### config.mk
export PLATFORM = asap7
export DESIGN_NAME = joypad_ports
export DESIGN_NICKNAME = d
export VERILOG_FILES = /design/src/rtl/joypad_ports.sv
export SDC_FILE = /design/constraint.sdc
export NUM_CORES = 1
export LEC_CHECK = 0
export BUFFER_PORTS_ARGS = -buffer_cell BUFx4_ASAP7_75t_R
export CAP_MARGIN = 20
export CORE_MARGIN = 0.75
export CORE_UTILIZATION = 25
export CORNER = TC
export DETAILED_ROUTE_END_ITERATION = 16
export PLACE_DENSITY = 0.45
export SYNTH_ARGS = -nofsm -noshare
export SYNTH_HDL_FRONTEND = slang
export SYNTH_HIERARCHICAL = 1
export SYNTH_MINIMUM_KEEP_SIZE = 0
export SYNTH_SLANG_ARGS = --single-unit
### constraint.sdc
# times in ps, capacitances in fF
create_clock -name clock -period 522 [get_ports clock]
set_input_delay 104.4 -clock clock [delete_from_list [all_inputs] [get_ports clock]]
set_output_delay 104.4 -clock clock [all_outputs]
set_load 5 [all_outputs]
### src/rtl/joypad_ports.sv
// joypad_ports -- $4016/$4017 controller ports for the 2A03 core.
//
// Emulates two standard NES pads (4021 parallel-in/serial-out). A write to
// $4016 bit 0 sets the latch strobe; while it is high both shift registers
// reload from the synchronized buttons every clock. With the strobe low, each
// completed read of a port shifts that port's register right, filling with 1.
//
// Ports:
//   clock       CPU clock, rising edge
//   nreset      async active-low reset
//   addr4016w   CPU write of $4016 this clock
//   strobe_data CPU write-data bit 0
//   naddr4016r  active-low read of $4016 (pad 1)
//   naddr4017r  active-low read of $4017 (pad 2)
//   buttons1/2  raw async buttons, active-high (A,B,Sel,Start,U,D,L,R = bit0..7)
//   open_bus    last value on the CPU data bus
//   data_out    read data to the CPU data-in mux
//   strobe      current latch-strobe state

// Per-port lane: button synchronizer, read-end detector and 8-bit shifter.
module joypad_port_lane #(
  parameter int SYNC_STAGES = 2
) (
  input  logic       clock,
  input  logic       nreset,
  input  logic       strobe,
  input  logic [7:0] buttons,
  input  logic       nread,
  output logic       data_bit
);

  logic [SYNC_STAGES-1:0][7:0] sync_q;
  logic [7:0]                  sync;
  logic [7:0]                  sr;
  logic                        prev_nread;
  logic                        read_end;

  // Plain flop chain; the pads are slow mechanical inputs, no debounce needed.
  always_ff @(posedge clock or negedge nreset) begin
    if (!nreset) sync_q <= '0;
    else         sync_q <= {sync_q[SYNC_STAGES-2:0], buttons};
  end

  assign sync = sync_q[SYNC_STAGES-1];

  // History resets to 1 (idle) so a read that straddles reset still ends
  // with a shift when its strobe rises.
  always_ff @(posedge clock or negedge nreset) begin
    if (!nreset) prev_nread <= 1'b1;
    else         prev_nread <= nread;
  end

  // Shift on the rising edge of the read strobe, i.e. after the CPU sampled.
  assign read_end = ~prev_nread & nread;

  // strobe here is the pre-update value, so a write coinciding with a read
  // end acts on the old strobe state.
  always_ff @(posedge clock or negedge nreset) begin
    if (!nreset)       sr <= 8'h00;
    else if (strobe)   sr <= sync;
    else if (read_end) sr <= {1'b1, sr[7:1]};
  end

  assign data_bit = sr[0];

endmodule

module joypad_ports #(
  parameter int SYNC_STAGES = 2
) (
  input  logic       clock,
  input  logic       nreset,
  input  logic       addr4016w,
  input  logic       strobe_data,
  input  logic       naddr4016r,
  input  logic       naddr4017r,
  input  logic [7:0] buttons1,
  input  logic [7:0] buttons2,
  input  logic [7:0] open_bus,
  output logic [7:0] data_out,
  output logic       strobe
);

  localparam int NUM_PORTS = 2;

  logic [NUM_PORTS-1:0][7:0] btn;
  logic [NUM_PORTS-1:0]      nread;
  logic [NUM_PORTS-1:0]      port_bit;
  logic                      unused_open_bus;

  assign btn   = {buttons2, buttons1};
  assign nread = {naddr4017r, naddr4016r};

  // Low open-bus bits are replaced by the port response.
  assign unused_open_bus = ^open_bus[4:0];

  always_ff @(posedge clock or negedge nreset) begin
    if (!nreset)        strobe <= 1'b0;
    else if (addr4016w) strobe <= strobe_data;
  end

  for (genvar p = 0; p < NUM_PORTS; p++) begin : g_port
    joypad_port_lane #(
      .SYNC_STAGES (SYNC_STAGES)
    ) u_lane (
      .clock    (clock),
      .nreset   (nreset),
      .strobe   (strobe),
      .buttons  (btn[p]),
      .nread    (nread[p]),
      .data_bit (port_bit[p])
    );
  end

  // Port 1 wins if both strobes are (illegally) low; both lanes still shift.
  always_comb begin
    data_out = 8'h00;
    if (!naddr4016r)      data_out = {open_bus[7:5], 4'b0000, port_bit[0]};
    else if (!naddr4017r) data_out = {open_bus[7:5], 4'b0000, port_bit[1]};
  end

endmodule

==> results of run 1 <==
[power by group]
part,internal (uW),total [uW],switching [uW]
clock,32.1,66.0,34.0
combinational,13.7,32.1,18.5
sequential,105,111,5.19
total,151,209,57.6
[metrics by stage]
stage / total power [uW] / std cells / util (%) / hold slack, ps / setup WS [ps]
floorplan: 139 / 195 / - / 46.6 / 264
global placement: 146 / 293 / 30.9 / 46.6 / 203
detailed placement: 146 / 293 / 30.9 / 46.9 / 202
CTS: 212 / 301 / 31.7 / 43.8 / 202
global route: 216 / 301 / 31.7 / 44.9 / 198
finish: 209 / 301 / 31.7 / 42.5 / 203
[worst max-delay path by stage]
| stage | to | slack (ps) |
|---|---|---|
| after floorplan | data_out[0] | 264 |
| after global placement | data_out[0] | 203 |
| after detailed placement | data_out[0] | 202 |
| after CTS | data_out[0] | 202 |
| after global routing | data_out[0] | 198 |
| final | data_out[0] | 203 |
[logic make-up after synthesis]
| family | after synthesis |
|---|---|
| other | 4 |
| and+or+nand+nor | 38 |
| buffers and inverters | 33 |
| AOI/OAI and AO/OA | 18 |
| DFF | 51 |
[critical path: stages]
cell    delay (ps)
BUFx4           31
INVx2           10
AND3x1          23
AO21x2          17
BUFx4           28
[per-layer routing]
layer	vias up	wire [um]
M2	835	161
M5	0	16
M1	572	-
M7	-	0
M6	0	0
M3	69	185
M4	18	24
[final cells by class]
type,count,area (um^2)
clock buffer,8,0.933
tap,78,2.27
tie,55,2.41
inverter,23,1.15
multi-input combinational,56,6.55
timing repair buffer,30,3.05
fill,524,76.9
sequential,51,19.3
[sequential cells by signal (all words and copies together) (netlist names)]
register	count
g_port.u_lane/prev_nread	2
g_port.u_lane/sr	16
g_port.u_lane/sync	16
g_port.u_lane/sync_q	16
strobe	1
[cells in the final DEF (no fill, tap or decap)]
cell type / synthesis / routed
AOI211x1: 14 / 14
AOI21x1: 2 / 2
INVx2: 1 / 1
AND3x1: 17 / 17
TIELOx1: 1 / 4
AND4x1: 4 / 4
TIEHIx1: 3 / 51
NAND2x1: 3 / 3
AND2x2: 3 / 3
INVx5: 1 / 1
BUFx3: 2 / 1
BUFx8: 0 / 2
DFFASRHQNx1: 51 / 51
BUFx4: 0 / 34
AND4x2: 10 / 10
AO21x2: 1 / 1
INVx6: 1 / 1
AO21x1: 1 / 1
NOR2x1: 1 / 1
INVx1: 20 / 20
BUFx2: 4 / 1
==> impl_metrics.py, run 1 <==
metrics = {
    "cts": {
        "cts_sinks": 51,
        "clock_latency_ps": 57,
        "cts_setup_buffers": 0,
        "hold_buffers": 0,
        "post_cts_resized": 0,
        "clock_tree.root_cell": "BUFx4",
        "cts.path.max_buffers": 2,
        "clk_pin_slew_ps": 27,
        "cts_tree": "done",
        "cts-htree-levels": 2,
        "cts_buffers": 5,
    },
    "yosys": {
        "yosysMostFrequentCell": "DFFASRHQNx1",
        "avgSynthCellArea_um2": 0.199,
        "ys_ff_latch": 51,
        "ys_seq_area_share_pct": 67.3,
        "synth_flop_cell": "DFFASRHQNx1",
        "synthXorXnorAreaFrac_pct": 0,
        "synth_top_area_cell": "DFFASRHQNx1",
        "synthCells": 144,
        "synth-simple-area-share_pct": 12.8,
        "synth_comb_area_leader": "simple AND/OR/NAND/NOR gates",
        "syn-cell-area_um2": 28.7,
        "synth_compound_area_share_pct": 10.0,
        "yosysWarningCount": 34,
        "postSynth.asyncResetShare_pct": 100,
        "yosysUniqueCellTypes": 20,
        "synthTopCellsByCount": "DFFASRHQNx1, INVx1, AND3x1",
        "synth_area_leaders": "DFFASRHQNx1, AOI211x1, AND3x1",
        "synth_fa_ha_area_share_pct": 0,
        "yosysTopAreaCellShare_pct": 67.3,
    },
    "die": {
        "die_w_um": 12.2,
        "initial_utilization_pct": 25.5,
        "num_rows": 39,
        "num_io_pins": 39,
        "coreArea_um2": 113,
        "dieHeight_um": 12.2,
        "die-area_um2": 149,
    },
    "timing": {
        "tightest_slew_ps": 131,
        "fmax_mhz": 3130,
        "finalClockSkew_ps": 2.79,
        "rsz0062_at_grt": "false",
        "hold_violations": 0,
        "setup_viol": 0,
        "post-route-min-period_ps": 319,
        "relSlewSlack_pct": 59.0,
        "tns_ps": 0,
        "period_share_pct": 61.2,
        "drv_slew": 0,
    },
    "global_route": {
        "m4_usage_pct": 1.36,
        "grtUsagem3_pct": 6.88,
        "use_m2_pct": 7.45,
        "grt_pass1_vias": 1534,
        "grt_overflow": 0,
        "grt_usage_pct": 3.52,
        "grt_first_pass_wirelength_um": 669,
        "grt_max_degree": 52,
        "busiest_layer": "M2",
    },
    "worst_hold_path": {
        "hold_class": "reg -> reg",
        "holdPathStages": 1,
        "hp-start": "g_port[1].u_lane/sync_q[6]",
        "hold_end": "g_port[1].u_lane/sync[6]",
    },
    "routing": {
        "vias": 1494,
        "drc": 0,
        "wl_per_cell_um": 1.29,
        "first_iter_violations": 17,
        "wl_um": 387,
        "drt-vias-per-instance": 4.96,
        "dr.pass1.iters": 2,
        "drtAntennaViolNets": 0,
    },
    "power": {
        "leakagePower_uw": 0.0195,
        "vdd_ir_drop_max_mv": 1.85,
        "power_density_nw_per_um2": 5850,
    },
    "worst_setup_path": {
        "r2r_slack_ps": 298,
        "path_class": "in -> out",
        "rr_endpoint": "g_port[1].u_lane/sr[4]",
        "r2r_start": "strobe",
        "cp.required_ps": 418,
        "critPathLaunchType": "input port",
        "startpoint": "naddr4017r",
        "worstPathArrival_ps": 215,
        "crit_fanout": 11,
        "r2r_cells": 5,
        "cp-end-kind": "primary output",
    },
    "placement": {
        "place_area_um2": 34.8,
        "hpwl_um": 248,
        "finalWeightedCongestion": 0.505,
        "io_buffers": 29,
    },
    "final_layout": {
        "syn2layout_area_growth_pct": 24.3,
        "drive_above_1_share_pct": 24.7,
        "final_nets": 252,
        "stdcell_area_um2": 35.7,
        "antenna_cells": 0,
    },
    "run": {
        "cap_violations": 0,
    },
    "status": {
        "status": "completed",
    },
}
Power figures use the tool's default switching activity.
==> run 2: changes to the inputs <==
- clock period: 522 -> 300 ps (I/O delays scaled with it)
==> run 2 against run 1 <==
Register-to-register slack worse by 200 ps. Sequential power up 74%. Critical path depth down 3. Cell count up 0.33%. Global-route usage down 0.075 points. Critical endpoint is now strobe. Largest power group unchanged. Highest routed layer unchanged.
==> impl_metrics.py, run 2 (synthesis gave the netlist of run 1 again) <==
metrics = {
    "worst_setup_path": {
        "critPathLaunchType": "register",
        "worstPathCellList": "INVx1, BUFx4",
        "path_class": "reg -> out",
        "crit_fanout": 5,
        "worstPathArrival_ps": 223,
        "crit_buf_inv": 2,
        "crit_family": "buffers and inverters",
        "slowest_stage": "DFFASRHQNx1",
        "cp-end-kind": "primary output",
        "cp.required_ps": 240,
        "slowest_delay_ps": 67,
    },
    "global_route": {
        "grt_max_degree": 52,
        "grt_overflow": 0,
        "grt_first_pass_wirelength_um": 662,
        "grt_pass1_vias": 1484,
        "grt_usage_pct": 3.44,
    },
    "timing": {
        "drv_slew": 0,
        "tightest_slew_ps": 130,
        "fmax_mhz": 3540,
        "post-route-min-period_ps": 283,
        "finalClockSkew_ps": 2.61,
        "hold_violations": 0,
        "tns_ps": 0,
        "setup_viol": 0,
        "period_share_pct": 94.3,
        "setup_ws_ps": 17.2,
        "relSlewSlack_pct": 59.3,
        "rsz0062_at_grt": "false",
    },
    "cts": {
        "clk_pin_slew_ps": 26,
        "cts-htree-levels": 2,
        "cts_setup_buffers": 0,
        "cts_tree": "done",
        "post_cts_resized": 0,
        "cts_buffers": 5,
        "clock_latency_ps": 57,
        "hold_buffers": 0,
        "cts_sinks": 51,
        "clock_tree.root_cell": "BUFx4",
        "cts.path.max_buffers": 2,
    },
    "final_layout": {
        "final_cells": 302,
        "syn2layout_area_growth_pct": 24.6,
        "stdcell_area_um2": 35.8,
        "drive_above_1_share_pct": 25.0,
        "final_nets": 253,
        "fillers": 517,
        "antenna_cells": 0,
        "layout_common_cells": "DFFASRHQNx1, TIEHIx1, BUFx4, INVx1, AND3x1",
    },
    "die": {
        "num_rows": 39,
        "num_io_pins": 39,
        "initial_utilization_pct": 25.5,
        "die_w_um": 12.2,
        "coreArea_um2": 113,
        "die-area_um2": 149,
        "dieHeight_um": 12.2,
    },
    "routing": {
        "vias": 1490,
        "drtAntennaViolNets": 0,
        "wl_per_cell_um": 1.27,
        "wl_um": 385,
        "drc": 0,
        "dr.pass1.iters": 3,
        "drt-vias-per-instance": 4.93,
        "first_iter_violations": 9,
    },
    "worst_hold_path": {
        "hold_class": "in -> reg",
    },
    "status": {
        "status": "completed",
    },
    "placement": {
        "dp_slack_ps": 69.6,
        "place_area_um2": 34.8,
        "hpwl_um": 253,
        "post-place-cells": 294,
        "io_buffers": 29,
        "finalWeightedCongestion": 0.518,
    },
    "power": {
        "power_density_nw_per_um2": 10200,
        "vdd_ir_drop_max_mv": 2.96,
        "leakagePower_uw": 0.0196,
        "total_power_uw": 364,
    },
    "run": {
        "cap_violations": 0,
    },
}
==> run 2: changes by cell type in the layout (fill, tap and decap cells not counted) <==
cell / before / now
BUFx3: 1 / 2
==> run 2: power breakdown <==
group	switching [uW]	internal [uW]
Combinational	32.2	24.2
Clock	58.6	55.8
Sequential	9.11	184
==> run 2: path summary, 6_finish.rpt <==
| path | startpoint | to | slack (ps) | depth (start not counted) |
|---|---|---|---|---|
| setup / recovery | strobe | strobe | 17 | 2 |
| max in group asynchronous | nreset | g_port[0].u_lane/prev_nread | 211 | 1 |
| setup reg to reg | strobe | g_port[1].u_lane/sr[5] | 97 | 4 |
| min in group asynchronous | nreset | g_port[1].u_lane/sync_q[7] | 17 | 1 |
| hold reg to reg | g_port[1].u_lane/sync_q[6] | g_port[1].u_lane/sync[6] | 43 | 1 |
| hold / removal | buttons2[5] | g_port[1].u_lane/sync_q[5] | 7 | 1 |
==> run 2: worst reg2reg max path: stages, from the launching register on <==
cell and delay [ps]:
DFFASRHQNx1 67, INVx1 48, INVx5 28, AND4x1 27, AOI211x1 15
==> run 2: layout make-up <==
cell class | instances | area (um^2) | area share, %
well taps | 78 | 2.27 | 6.36
multi-input cells | 56 | 6.55 | 18.3
repair buffers | 31 | 3.13 | 8.76
tie cells | 55 | 2.41 | 6.72
inverters | 23 | 1.15 | 3.22
flip-flops and latches | 51 | 19.3 | 54.0
clock buffers | 8 | 0.933 | 2.61
==> run 2: routing by layer <==
layer / share of wire [%] / routed length (um) / global-route usage [%] / vias to the layer above
M5: 5.2 / 20 / 1.94 / 0
M3: 46 / 177 / 6.43 / 52
M6: 0 / 0 / 0 / 0
M2: 44 / 168 / 7.41 / 845
M7: 0 / 0 / 0 / -
M1: - / - / - / 574
M4: 4.9 / 19 / 1.28 / 19
==> run 2: per-stage QoR <==
step / hold WS, ps / util [%]
final: 7.25 / 31.8
after global routing: 2.43 / 31.8
after CTS: 5.07 / 31.8
after global placement: 46.7 / 31.0
after detailed placement: 47.1 / 31.0
after floorplan: 33.3 / -
